[src/rtl/apb_fsm_controller.sv]
// AHB-to-APB bridge control FSM: sequences APB setup/enable phases from qualified AHB transfers.
// Optional macro APB_PREADY_EN adds a Pready input that stretches ENABLE states.
module apb_fsm_controller (
    input  logic        Hclk,
    input  logic        Hresetn,
    input  logic        valid,
    input  logic        Hwrite,
    input  logic        Hwritereg,
    input  logic [31:0] Haddr,
    input  logic [31:0] Haddr1,
    input  logic [31:0] Haddr2,
    input  logic [31:0] Hwdata,
    input  logic [31:0] Hwdata1,
    input  logic [2:0]  tempselx,
`ifdef APB_PREADY_EN
    input  logic        Pready,
`endif
    output logic [2:0]  Pselx,
    output logic        Penable,
    output logic        Pwrite,
    output logic [31:0] Paddr,
    output logic [31:0] Pwdata,
    output logic        Hreadyout
);

    localparam logic [2:0] ST_IDLE     = 3'd0;
    localparam logic [2:0] ST_WWAIT    = 3'd1;
    localparam logic [2:0] ST_READ     = 3'd2;
    localparam logic [2:0] ST_WRITE    = 3'd3;
    localparam logic [2:0] ST_WRITEP   = 3'd4;
    localparam logic [2:0] ST_RENABLE  = 3'd5;
    localparam logic [2:0] ST_WENABLE  = 3'd6;
    localparam logic [2:0] ST_WENABLEP = 3'd7;

    logic [2:0]  state_q, state_d;
    logic [2:0]  sel1_q, sel2_q;
    logic [2:0]  pselx_q, pselx_d;
    logic        penable_q, penable_d;
    logic        pwrite_q, pwrite_d;
    logic [31:0] paddr_q, paddr_d;
    logic [31:0] pwdata_q, pwdata_d;
    logic        hreadyout_q, hreadyout_d;
    logic        stall;

`ifdef APB_PREADY_EN
    assign stall = ~Pready;
`else
    assign stall = 1'b0;
`endif

    always_comb begin
        state_d = state_q;
        case (state_q)
            ST_IDLE: begin
                if (valid && Hwrite)       state_d = ST_WWAIT;
                else if (valid && !Hwrite) state_d = ST_READ;
                else                       state_d = ST_IDLE;
            end
            ST_WWAIT:  state_d = valid ? ST_WRITEP : ST_WRITE;
            ST_READ:   state_d = ST_RENABLE;
            ST_WRITEP: state_d = ST_WENABLEP;
            ST_WRITE:  state_d = valid ? ST_WENABLEP : ST_WENABLE;
            ST_RENABLE, ST_WENABLE: begin
                if (stall)                 state_d = state_q;
                else if (valid && !Hwrite) state_d = ST_READ;
                else if (valid && Hwrite)  state_d = ST_WWAIT;
                else                       state_d = ST_IDLE;
            end
            ST_WENABLEP: begin
                if (stall)                   state_d = state_q;
                else if (!Hwritereg)         state_d = ST_READ;
                else if (valid)              state_d = ST_WRITEP;
                else                         state_d = ST_WRITE;
            end
            default: state_d = ST_IDLE;
        endcase
    end

    // Outputs are decided by the state being entered (and, for writes, where it came from).
    always_comb begin
        pselx_d     = pselx_q;
        penable_d   = penable_q;
        pwrite_d    = pwrite_q;
        paddr_d     = paddr_q;
        pwdata_d    = pwdata_q;
        hreadyout_d = hreadyout_q;
        case (state_d)
            ST_IDLE, ST_WWAIT: begin
                pselx_d     = 3'b000;
                penable_d   = 1'b0;
                hreadyout_d = 1'b1;
            end
            ST_READ: begin
                paddr_d     = Haddr;
                pselx_d     = tempselx;
                pwrite_d    = 1'b0;
                penable_d   = 1'b0;
                hreadyout_d = 1'b0;
            end
            ST_WRITE, ST_WRITEP: begin
                if (state_q == ST_WENABLEP) begin
                    paddr_d  = Haddr2;
                    pwdata_d = Hwdata1;
                    pselx_d  = sel2_q;
                end else begin
                    paddr_d  = Haddr1;
                    pwdata_d = Hwdata;
                    pselx_d  = sel1_q;
                end
                pwrite_d    = 1'b1;
                penable_d   = 1'b0;
                hreadyout_d = 1'b0;
            end
            default: begin
                // ENABLE states: a self-loop only happens while the slave is stalling.
                penable_d   = 1'b1;
                hreadyout_d = (state_d != state_q);
            end
        endcase
    end

    always_ff @(posedge Hclk or negedge Hresetn) begin
        if (!Hresetn) begin
            state_q     <= ST_IDLE;
            sel1_q      <= 3'b000;
            sel2_q      <= 3'b000;
            pselx_q     <= 3'b000;
            penable_q   <= 1'b0;
            pwrite_q    <= 1'b0;
            paddr_q     <= 32'h0;
            pwdata_q    <= 32'h0;
            hreadyout_q <= 1'b1;
        end else begin
            state_q     <= state_d;
            sel1_q      <= tempselx;
            sel2_q      <= sel1_q;
            pselx_q     <= pselx_d;
            penable_q   <= penable_d;
            pwrite_q    <= pwrite_d;
            paddr_q     <= paddr_d;
            pwdata_q    <= pwdata_d;
            hreadyout_q <= hreadyout_d;
        end
    end

    assign Pselx     = pselx_q;
    assign Penable   = penable_q;
    assign Pwrite    = pwrite_q;
    assign Paddr     = paddr_q;
    assign Pwdata    = pwdata_q;
    assign Hreadyout = hreadyout_q;

endmodule

[config.mk]
export PLATFORM = asap7
export DESIGN_NAME = apb_fsm_controller
export DESIGN_NICKNAME = d
export VERILOG_FILES = /design/src/rtl/apb_fsm_controller.sv
export SDC_FILE = /design/constraint.sdc
export NUM_CORES = 1
export LEC_CHECK = 0
export BUFFER_PORTS_ARGS = -buffer_cell BUFx2_ASAP7_75t_R
export CAP_MARGIN = 15
export CORE_MARGIN = 2
export CORE_UTILIZATION = 45
export CORNER = TC
export DETAILED_ROUTE_END_ITERATION = 8
export PLACE_DENSITY_LB_ADDON = 0.08
export SYNTH_ARGS = -nofsm -noshare
export SYNTH_HDL_FRONTEND = slang
export SYNTH_SLANG_ARGS = --single-unit
[constraint.sdc]
# times in ps, capacitances in fF
create_clock -name Hclk -period 370 [get_ports Hclk]
set_clock_uncertainty 10 [all_clocks]
set_input_delay 74 -clock Hclk [delete_from_list [all_inputs] [get_ports Hclk]]
set_output_delay 74 -clock Hclk [all_outputs]
set_load 10 [all_outputs]
# [Word level (Yosys, flattened, before mapping)]
# Index checks and enable logic that the tools add are counted.
[totals] ff_bits=79 latch_bits=0 ramBits=0 mem_bits_ro=0 input_bits=168 elab_cells=49 memories=0
[op_classes] addsub=0 mul=0 div=0 n_lt_le_gt_ge=0 n_eq_ne=12 shift=0 mux=16 bitwise=0 n_reduce_logical=12
[ops] cell="32-bit 2-to-1 mux" count=2
[ops] cell="32-bit one-hot mux with 2 select lines" count=1
[ops] cell="3-bit one-hot mux with 7 select lines" count=1
[ops] cell="3-bit equality test, second input constant" count=5
[ops] cell="3-bit by 2-bit equality test with 1-bit output, second input constant" count=4
[ops] cell="3-bit 2-to-1 mux" count=3
[ops] cell="3-bit one-hot mux with 3 select lines" count=1
[ops] cell="3-bit by 1-bit equality test with 1-bit output, second input constant" count=2
[ops] cell="3-bit logical NOT" count=2
[ops] cell="2-bit 2-to-1 mux" count=3
[ops] cell="2-bit OR reduction" count=3
[ops] cell="5-bit OR reduction" count=1
[ops] cell="1-bit one-hot mux with 2 select lines" count=2
[ops] cell="1-bit 2-to-1 mux" count=3
[ops] cell="3-bit != test" count=1
[ops] cell="3-bit nonzero test" count=1
[ops] cell="3-bit OR reduction" count=1
[ops] cell="1-bit logical AND" count=2
[ops] cell="2-bit nonzero test" count=1
[ops] cell="1-bit logical NOT" count=1

# [Longest topological paths before layout]
# Gate-level depths: netlist of the first run.
[logic_depth] depth_word=8 mapped_depth=7 mapped_depth_nobuf=5

# [Least setup slack after synthesis of the first run]
# OpenSTA, ideal clock, no wires.
[synth_timing] path_kind="register to register" start="reg state_q[1]" end="reg paddr_q[10] (netlist: Paddr[10])" setup_ps=19.8 arrival_ps=254.3 slack_ps=85.9 path_stages_with_launch=7 path_buffers=2 period_less_slack_ps=284.1 path_cell_list="DFFASRHQNx1 > BUFx6f > AND2x4 > AOI211x1 > INVx3 > BUFx4f > AO22x2"
[synth_between] elab_chain_cells=6
[synth_lines] item="start, declared" line_no="35" source="logic [2:0] state_q, state_d;"
[synth_lines] item="start signal, assigned" line_no="134" source="state_q <= state_d;"
[synth_lines] item="3-bit equality test" line_no="53" source="case (state_q)"
[synth_lines] item="2-bit OR reduction" line_no="53"
[synth_lines] item="3-bit one-hot mux with 7 select lines" line_no="53"
[synth_lines] item="3-bit by 2-bit equality test with 1-bit output / 3-bit equality test (equally long branches)" line_no="87" source="case (state_d)"
[synth_lines] item="2-bit OR reduction" line_no="87"
[synth_lines] item="32-bit one-hot mux with 2 select lines / 2-bit nonzero test (equally long branches)"
[synth_lines] item="end signal, assigned" line_no="140" source="paddr_q <= paddr_d;"
[synth_lines] item="end, declared" line_no="40" source="logic [31:0] paddr_q, paddr_d;"
# Several ways; a longest one is shown, not always the timed one.
# A chain may end at the register's enable or synchronous reset.

# [Final worst setup path of the first run]
[layout_timing] start="reg state_q[2]" end="reg paddr_q[30] (netlist: Paddr[30])"
# The elaborated chain is that of the path after synthesis.

==> results_dict.tcl, run 1 <==
set metrics [dict create \
    outcome "completed" \
    layout_commonest_cell "BUFx2_ASAP7_75t_R" \
    finish.instance_area_sq_um 93.5 \
    antennaDiodeCount 0 \
    dpl_cell_area_sq_um 91.5 \
    clk_transition_reported_paths_ps 26 \
    syn_area_sq_um 70.2 \
    area_growth_syn_to_fin_pct 33.1 \
    yosysWarnings 1 \
    worst_reg_to_reg_setup_slack_ps 34 \
    crit_path_cell_chain "INVx1, AND2x4, AOI211x1, INVx3, AO22x2" \
    placement.io_buffers 237 \
    first_pass_iters 2 \
    hp-class "input port to async pin" \
    wl_per_cell_microns 2.14 \
    dp_slack_ps 42.0 \
    yosys.cell_types.count 29 \
    worst-r2r-cell-count 5 \
    m3_length_microns 838 \
    timing.final.max_slew_violations 0 \
    finalSetupViolations 0 \
    worstSkewPairLatency_ps 64 \
    worstReg2RegEnd "Paddr[30]" \
    drt_first_iter_violations 117 \
    gp_congestion 0.579 \
    share_of_cells_above_drive_strength_1 0.491 \
    slowest_delay_ps 91 \
    initial_core_util 0.465 \
    finish.net_count 1006 \
    dr_wl_m4_microns 298 \
    tritoncts_clock_tree "done" \
    finalCriticalPeriod_ps 336 \
    route.layer.m2.wl_microns 644 \
    fin_tns_setup_ps 0 \
    timing.slew.headroom 0.694 \
    synth_cells 536 \
    cts_root_buf "BUFx4_ASAP7_75t_R" \
    cap_violations 0 \
    die_area_sq_um 272 \
    netlist.top_cell.by_area "DFFASRHQNx1_ASAP7_75t_R" \
    cp_top_delay_family "buffers and inverters" \
    cts_setup_buffers 0 \
    synth.top_cell.area_share 0.427 \
    r2r_start "state_q[2]" \
    cts_num_sinks 79 \
    num_vias 6018 \
    global_route.usage.total 0.0876 \
    maximum_number_of_pins_on_one_net_before_global_route_repair 46 \
    worst-endpoint-arrival_ps 373 \
    power_density_nw_per_um2 21200 \
    synth_seq_area_share 0.427 \
    fp.coreArea_sq_um 151 \
    fp.dieH_microns 16.5 \
    worstPathRequired_ps 407 \
    static-leakage-power_nw 66.4 \
    detailedPlacementHpwl_mm 1.62 \
    totalWireLength_mm 1.99 \
    route.detailed.vias_per_inst 6.45 \
    critical_path.endpoint_type "flop" \
    fin_crit_sh 0.908 \
    worst-path-max-fanout 33 \
    grt_pass1_wl_mm 3.00 \
    worstPathBufferInverterCount 2 \
    synth.avg_cell_area_sq_um 0.131 \
    ioPinCount 238 \
    postRouteAntennaNets 0 \
    netlist_top_cells_area "DFFASRHQNx1_ASAP7_75t_R (43%), INVx1_ASAP7_75t_R (7.0%), AO22x2_ASAP7_75t_R (6.2%), OA211x2_ASAP7_75t_R (6.1%), AOI21x1_ASAP7_75t_R (5.6%)" \
    htreeDepth 3 \
    tightest_slew_ps 97.8 \
    timing.critical_path.slowest_stage_cell "DFFASRHQNx1_ASAP7_75t_R" \
    grt_remaining_overflow 0 \
    die-width_microns 16.5 \
    fin_util 0.619 \
    drc 0 \
    most-common-layout-cells "BUFx2_ASAP7_75t_R (240), INVx1_ASAP7_75t_R (113), DFFASRHQNx1_ASAP7_75t_R (79), TIEHIx1_ASAP7_75t_R (79), AO21x1_ASAP7_75t_R (38)" \
    clock.fmax_ghz 2.98 \
    worst_slack_ps 34.2 \
    totalPowerFinal_mw 1.98 \
    setup_repair_after_global_routing_missed_its_margin "no" \
    fp-row-count 45 \
    cts_buffers 9 \
    max-clock-path-buffers 2 \
    critical_path.startpoint_type "flop" \
    timing.final.hold_violations 0 \
    critical_path_class "flop to flop" \
    vdd_drop_max_v 0.00430 \
    grt_pass1_vias 5727 \
    yosys_register_bits 79 \
]
==> per-layer routing <==
metal,share of wire,vias up,GRT usage
M1,-,2311,-
M2,0.32,3111,0.173
M3,0.42,452,0.158
M4,0.15,144,0.0506
M5,0.11,0,0.0536
M6,0,0,0
M7,0,-,0
==> registers in the layout, indices dropped and copies added (netlist names) <==
register,flops
sel1_q,3
Pwrite,1
Pwdata,32
sel2_q,3
Paddr,32
Pselx,3
Penable,1
Hreadyout,1
state_q,3
==> cells by family (layout without fill, tap and decap cells) <==
| kind of cell | after synthesis | count (layout) | synth area share |
|---|---|---|---|
| buffers and inverters | 160 | 389 | 0.127 |
| DFF | 79 | 79 | 0.427 |
| and+or+nand+nor | 115 | 115 | 0.152 |
| AOI/OAI and AO/OA | 181 | 181 | 0.293 |
| other | 1 | 79 | 0.000623 |
==> through the flow <==
stage / std cells / hold WS (ps)
final: 933 / 3.19
after global routing: 933 / 0.850
after CTS: 933 / 2.93
after detailed placement: 914 / 44.8
after global placement: 914 / 44.4
after floorplan: 614 / 37.3
==> power by group <==
group	switching [mW]	total (mW)	internal (mW)	leakage, nW
Combinational	0.848	1.31	0.461	49.9
Clock	0.0931	0.167	0.0736	2.25
Sequential	0.0722	0.505	0.433	14.2
==> cells in the mapped netlist <==
cell / count
NAND2x2_ASAP7_75t_R: 1
DFFASRHQNx1_ASAP7_75t_R: 79
AOI21x1_ASAP7_75t_R: 34
OR4x1_ASAP7_75t_R: 32
AND3x1_ASAP7_75t_R: 2
OR3x1_ASAP7_75t_R: 5
OA211x2_ASAP7_75t_R: 37
AO32x1_ASAP7_75t_R: 1
BUFx3_ASAP7_75t_R: 4
INVx3_ASAP7_75t_R: 1
NAND2x1_ASAP7_75t_R: 35
AND2x2_ASAP7_75t_R: 2
OA21x2_ASAP7_75t_R: 33
AND4x1_ASAP7_75t_R: 2
AO21x1_ASAP7_75t_R: 38
BUFx4f_ASAP7_75t_R: 2
BUFx6f_ASAP7_75t_R: 6
AO22x1_ASAP7_75t_R: 2
AOI211x1_ASAP7_75t_R: 1
AO22x2_ASAP7_75t_R: 30
INVx1_ASAP7_75t_R: 113
NOR2x1_ASAP7_75t_R: 1
BUFx2_ASAP7_75t_R: 33
OAI21x1_ASAP7_75t_R: 1
TIEHIx1_ASAP7_75t_R: 1
OR2x2_ASAP7_75t_R: 34
AO221x1_ASAP7_75t_R: 4
AND2x4_ASAP7_75t_R: 1
INVx2_ASAP7_75t_R: 1
==> cell type report <==
type	count	area, sq um
clock buffers	11	1.33
clock inverters	5	0.467
fillers	909	57.4
inverters	115	5.07
multi-input cells	296	31.3
flip-flops and latches	79	29.9
well taps	90	2.62
tie cells	79	3.46
repair buffers	258	19.3
==> how the worst max path moves through the flow <==
stage | from | end | depth (start not counted)
2_1_floorplan | state_q[1] | Paddr[10] | 6
3_3_place_gp | state_q[2] | Paddr[5] | 5
3_5_place_dp | state_q[2] | Paddr[5] | 5
4_1_cts | state_q[2] | Paddr[14] | 5
6_report | state_q[2] | Paddr[30] | 5
5_1_grt | state_q[2] | Paddr[8] | 5
==> repair_timing <==
action | in CTS | in global routing
hold endpoints to repair | 3 | 0
gates resized for setup | 0 | 0
hold buffers | 3 | 0
==> worst register-to-register path, stage by stage, from the launching register on <==
cell and delay (ps):
DFFASRHQNx1_ASAP7_75t_R 91, INVx1_ASAP7_75t_R 36, AND2x4_ASAP7_75t_R 28, AOI211x1_ASAP7_75t_R 44, INVx3_ASAP7_75t_R 62, AO22x2_ASAP7_75t_R 48
(Power assumes the default switching activity.)
==> inputs of run 2 (changes only) <==
--- a/config.mk
+++ b/config.mk
@@ -12,6 +12,8 @@
 export CORNER = TC
 export DETAILED_ROUTE_END_ITERATION = 8
 export PLACE_DENSITY_LB_ADDON = 0.08
+export RECOVER_POWER = 50
+export SKIP_LAST_GASP = 1
 export SYNTH_ARGS = -nofsm -noshare
 export SYNTH_HDL_FRONTEND = slang
 export SYNTH_SLANG_ARGS = --single-unit
==> results_dict.tcl, run 2 (same netlist as run 1, synthesis figures left out) <==
set metrics [dict create \
    worstPathBufferInverterCount 2 \
    static-leakage-power_nw 66.2 \
    cts_buffers 9 \
    post_cts_resize_count 0 \
    cts_setup_buffers 0 \
    detailedPlacementHpwl_mm 1.62 \
    clock.fmax_ghz 2.98 \
    initial_core_util 0.465 \
    worstPathRequired_ps 407 \
    hp-class "input port to async pin" \
    route.layer.m2.wl_microns 645 \
    postRouteAntennaNets 0 \
    fp.coreArea_sq_um 151 \
    setup_repair_after_global_routing_missed_its_margin "no" \
    cts_num_sinks 79 \
    m3_length_microns 840 \
    fp-row-count 45 \
    fp.dieH_microns 16.5 \
    max-clock-path-buffers 2 \
    wl_per_cell_microns 2.14 \
    finish.net_count 1006 \
    tightest_slew_ps 200 \
    timing.critical_path.slowest_stage_cell "DFFASRHQNx1_ASAP7_75t_R" \
    finalSetupViolations 0 \
    nFillCells 911 \
    multi_input_area_sq_um 31.3 \
    fin_tns_setup_ps 0 \
    area_growth_syn_to_fin_pct 33.0 \
    power_density_nw_per_um2 21200 \
    num_vias 6042 \
    critical_path.startpoint_type "flop" \
    cp_top_delay_family "buffers and inverters" \
    timing.final.hold_violations 0 \
    worst-r2r-cell-count 5 \
    slowest_delay_ps 91 \
    htreeDepth 3 \
    clk_transition_reported_paths_ps 26 \
    cts_root_buf "BUFx4_ASAP7_75t_R" \
    placement.io_buffers 237 \
    tritoncts_clock_tree "done" \
    crit_path_cell_chain "INVx1, AND2x4, AOI211x1, INVx3, AO22x2" \
    area_taken_by_flip_flops_and_latches_sq_um 29.9 \
    fin_crit_sh 0.908 \
    worst-endpoint-arrival_ps 373 \
    timing.slew.headroom 0.375 \
    worst-path-max-fanout 33 \
    ioPinCount 238 \
    finalCriticalPeriod_ps 336 \
    most-common-layout-cells "BUFx2_ASAP7_75t_R (243), INVx1_ASAP7_75t_R (113), DFFASRHQNx1_ASAP7_75t_R (79), TIEHIx1_ASAP7_75t_R (79), AO21x1_ASAP7_75t_R (38)" \
    grt_pass1_vias 5727 \
    route.detailed.vias_per_inst 6.48 \
    critical_path_class "flop to flop" \
    r2r_start "state_q[2]" \
    gp_congestion 0.579 \
    worstReg2RegEnd "Paddr[30]" \
    worst_reg_to_reg_setup_slack_ps 34 \
    worstSkewPairLatency_ps 63 \
    dr_wl_m4_microns 297 \
    antennaDiodeCount 0 \
    cap_violations 0 \
    timing.final.max_slew_violations 0 \
    maximum_number_of_pins_on_one_net_before_global_route_repair 46 \
    vdd_drop_max_v 0.00430 \
    totalWireLength_mm 2.00 \
    drc 0 \
    first_pass_iters 4 \
    outcome "completed" \
    die_area_sq_um 272 \
    drt_first_iter_violations 119 \
    layout_commonest_cell "BUFx2_ASAP7_75t_R" \
    grt_pass1_wl_mm 3.00 \
    critical_path.endpoint_type "flop" \
    grt_remaining_overflow 0 \
    global_route.usage.total 0.0876 \
    die-width_microns 16.5 \
    share_of_cells_above_drive_strength_1 0.491 \
    hold_ws_ps 1.91 \
]
## run 2: report_power, final
part	switching, mW	total [mW]	internal [mW]
logic	0.848	1.31	0.461
registers	0.0722	0.505	0.433
clock network	0.0930	0.167	0.0736
total	1.01	1.98	0.967
## run 2: per-stage QoR
stage                     instances  power [mW]  utilization  instance area (sq um)  setup slack (ps)
after CTS                       933        1.99        0.619                   93.5              36.3
after global placement          914        1.82        0.606                   91.5              49.3
after detailed placement        914        1.83        0.606                   91.5              42.0
after global routing            933        2.05        0.619                   93.4              23.3
after floorplan                 614        1.62            -                   73.6              85.9
final                           933        1.98        0.619                   93.4              34.1
## run 2: final cells by class
type	instances	area share
multi-input cells	296	0.335
flip-flops and latches	79	0.321
repair buffers	258	0.206
inverters	115	0.0543
tie cells	79	0.0370
well taps	90	0.0281
clock buffers	11	0.0142
clock inverters	5	0.00500
## run 2: how the worst max path moves through the flow
stage                from  cells past startpoint  slack (ps)   endpoint
2_1_floorplan  state_q[1]                      6          86  Paddr[10]
3_3_place_gp   state_q[2]                      5          49   Paddr[5]
3_5_place_dp   state_q[2]                      5          42   Paddr[5]
4_1_cts        state_q[2]                      5          36  Paddr[14]
5_1_grt        state_q[2]                      5          23   Paddr[8]
6_report       state_q[2]                      5          34  Paddr[30]
## run 2: worst register-to-register path, stage delays in order, from the launching register on
cell	delay (ps)
DFFASRHQNx1_ASAP7_75t_R	91
INVx1_ASAP7_75t_R	36
AND2x4_ASAP7_75t_R	29
AOI211x1_ASAP7_75t_R	44
INVx3_ASAP7_75t_R	62
AO22x2_ASAP7_75t_R	48
## run 2: what timing repair did
| item | CTS | global route |
|---|---|---|
| endpoints found under the setup margin | 0 | 0 |
| hold buffers | 3 | 0 |
| endpoints found under the hold margin | 3 | 0 |
## run 2: metal layers
layer  GRT usage  part of all wire
M7             0                 0
M6             0                 0
M5        0.0536              0.11
M4        0.0506              0.15
M3         0.158              0.42
M2         0.173              0.32
==> inputs of run 3 (changes only) <==
--- a/config.mk
+++ b/config.mk
@@ -11,7 +11,7 @@
 export CORE_UTILIZATION = 45
 export CORNER = TC
 export DETAILED_ROUTE_END_ITERATION = 8
-export PLACE_DENSITY_LB_ADDON = 0.08
+export PLACE_DENSITY = 0.76
 export RECOVER_POWER = 50
 export SKIP_LAST_GASP = 1
 export SYNTH_ARGS = -nofsm -noshare
==> results_dict.tcl, run 3 (same netlist as run 1, synthesis figures left out) <==
set metrics [dict create \
    grt.m3_usage 0.159 \
    finish.net_count 1009 \
    grt_remaining_overflow 0 \
    drc 0 \
    hp-class "input port to async pin" \
    fin_crit_sh 0.916 \
    num_vias 6006 \
    worst-r2r-cell-count 6 \
    critical_path_class "flop to flop" \
    layout_commonest_cell "BUFx2_ASAP7_75t_R" \
    ioPinCount 238 \
    r2r_start "state_q[2]" \
    worst-endpoint-arrival_ps 374 \
    worst-path-max-fanout 33 \
    critical_path.startpoint_type "flop" \
    wl_per_cell_microns 2.10 \
    fp.coreArea_sq_um 151 \
    clock.fmax_ghz 2.95 \
    cts_buffers 9 \
    max-clock-path-buffers 2 \
    fin_util 0.622 \
    timing.final.hold_violations 0 \
    fp.dieH_microns 16.5 \
    finalCriticalPeriod_ps 339 \
    grt_most_used_layer "M2" \
    route.detailed.vias_per_inst 6.42 \
    worstReg2RegEnd "Paddr[29]" \
    setup_repair_after_global_routing_missed_its_margin "no" \
    totalPowerFinal_mw 2.00 \
    placement.io_buffers 237 \
    fin_tns_setup_ps 0 \
    cts_num_sinks 79 \
    totalWireLength_mm 1.97 \
    finalSetupViolations 0 \
    cap_violations 0 \
    worstSkewPairLatency_ps 63 \
    fp-row-count 45 \
    worst_reg_to_reg_setup_slack_ps 31 \
    tightest_slew_ps 192 \
    static-leakage-power_nw 67.3 \
    initial_core_util 0.465 \
    power_density_nw_per_um2 21300 \
    area_growth_syn_to_fin_pct 33.8 \
    timing.final.max_slew_violations 0 \
    outcome "completed" \
    tritoncts_clock_tree "done" \
    antennaDiodeCount 0 \
    worstPathRequired_ps 406 \
    postRouteAntennaNets 0 \
    die-width_microns 16.5 \
    clk_transition_reported_paths_ps 24 \
    timing.slew.headroom 0.401 \
    global_route.usage.total 0.0858 \
    critical_path.endpoint_type "flop" \
    most-common-layout-cells "BUFx2_ASAP7_75t_R (243), INVx1_ASAP7_75t_R (113), DFFASRHQNx1_ASAP7_75t_R (79), TIEHIx1_ASAP7_75t_R (79), AO21x1_ASAP7_75t_R (38)" \
    drt_first_iter_violations 152 \
    gp_congestion 0.589 \
    cts_root_buf "BUFx4_ASAP7_75t_R" \
    grt_pass1_vias 5827 \
    share_of_cells_above_drive_strength_1 0.493 \
    grt_pass1_wl_mm 2.98 \
    detailedPlacementHpwl_mm 1.64 \
    maximum_number_of_pins_on_one_net_before_global_route_repair 44 \
    die_area_sq_um 272 \
    htreeDepth 3 \
    first_pass_iters 4 \
    vdd_drop_max_v 0.00512 \
    m4_usage 0.0532 \
    m2_usage 0.168 \
]
[run 3: where the power goes]
part	leakage, nW	internal (mW)	switching (mW)	total [mW]
registers	14.2	0.433	0.0726	0.506
logic	50.6	0.465	0.851	1.32
clock network	2.52	0.0901	0.0864	0.177
total	67.3	0.988	1.01	2.00
[run 3: worst max-delay path: stages, from the launching register on]
cell and delay (ps):
DFFASRHQNx1_ASAP7_75t_R 91, INVx1_ASAP7_75t_R 35, AND2x4_ASAP7_75t_R 28, AOI211x1_ASAP7_75t_R 20, BUFx3_ASAP7_75t_R 38, INVx3_ASAP7_75t_R 43, AO22x2_ASAP7_75t_R 40
[run 3: through the flow]
stage | cells | hold WS, ps | setup slack, ps | instance area, sq um
floorplan | 614 | 37.3 | 85.9 | 73.6
global placement | 917 | 44.3 | 52.6 | 91.8
detailed placement | 917 | 44.7 | 42.9 | 91.8
CTS | 936 | 4.78 | 40.1 | 94.0
global route | 936 | 4.97 | 21.5 | 93.9
finish | 936 | 5.28 | 31.2 | 93.9
[run 3: final cells by class]
type / instances / area, sq um
fillers: 828 / 57.0
multi-input cells: 296 / 31.3
flip-flops and latches: 79 / 29.9
repair buffers: 261 / 19.6
inverters: 115 / 5.07
tie cells: 79 / 3.46
well taps: 90 / 2.62
clock buffers: 13 / 1.71
clock inverters: 3 / 0.248
[run 3: worst max path at each step]
stage / start / to
after floorplan: state_q[1] / Paddr[10]
after global placement: state_q[2] / Paddr[4]
after detailed placement: state_q[2] / Paddr[29]
after CTS: state_q[2] / Paddr[29]
after global routing: state_q[2] / Paddr[29]
final: state_q[2] / Paddr[29]
[run 3: timing repair]
action / in CTS / in global routing
setup buffers: 0 / 0
resized for setup: 0 / 0
endpoints found under the hold margin: 3 / 0
hold buffers: 3 / 0
setup endpoints to repair: 0 / 0
[run 3: routing by layer]
layer	routed length, microns	up-vias
M7	0	-
M6	0	0
M5	171	2
M4	311	132
M3	850	484
M2	634	3071
M1	-	2317
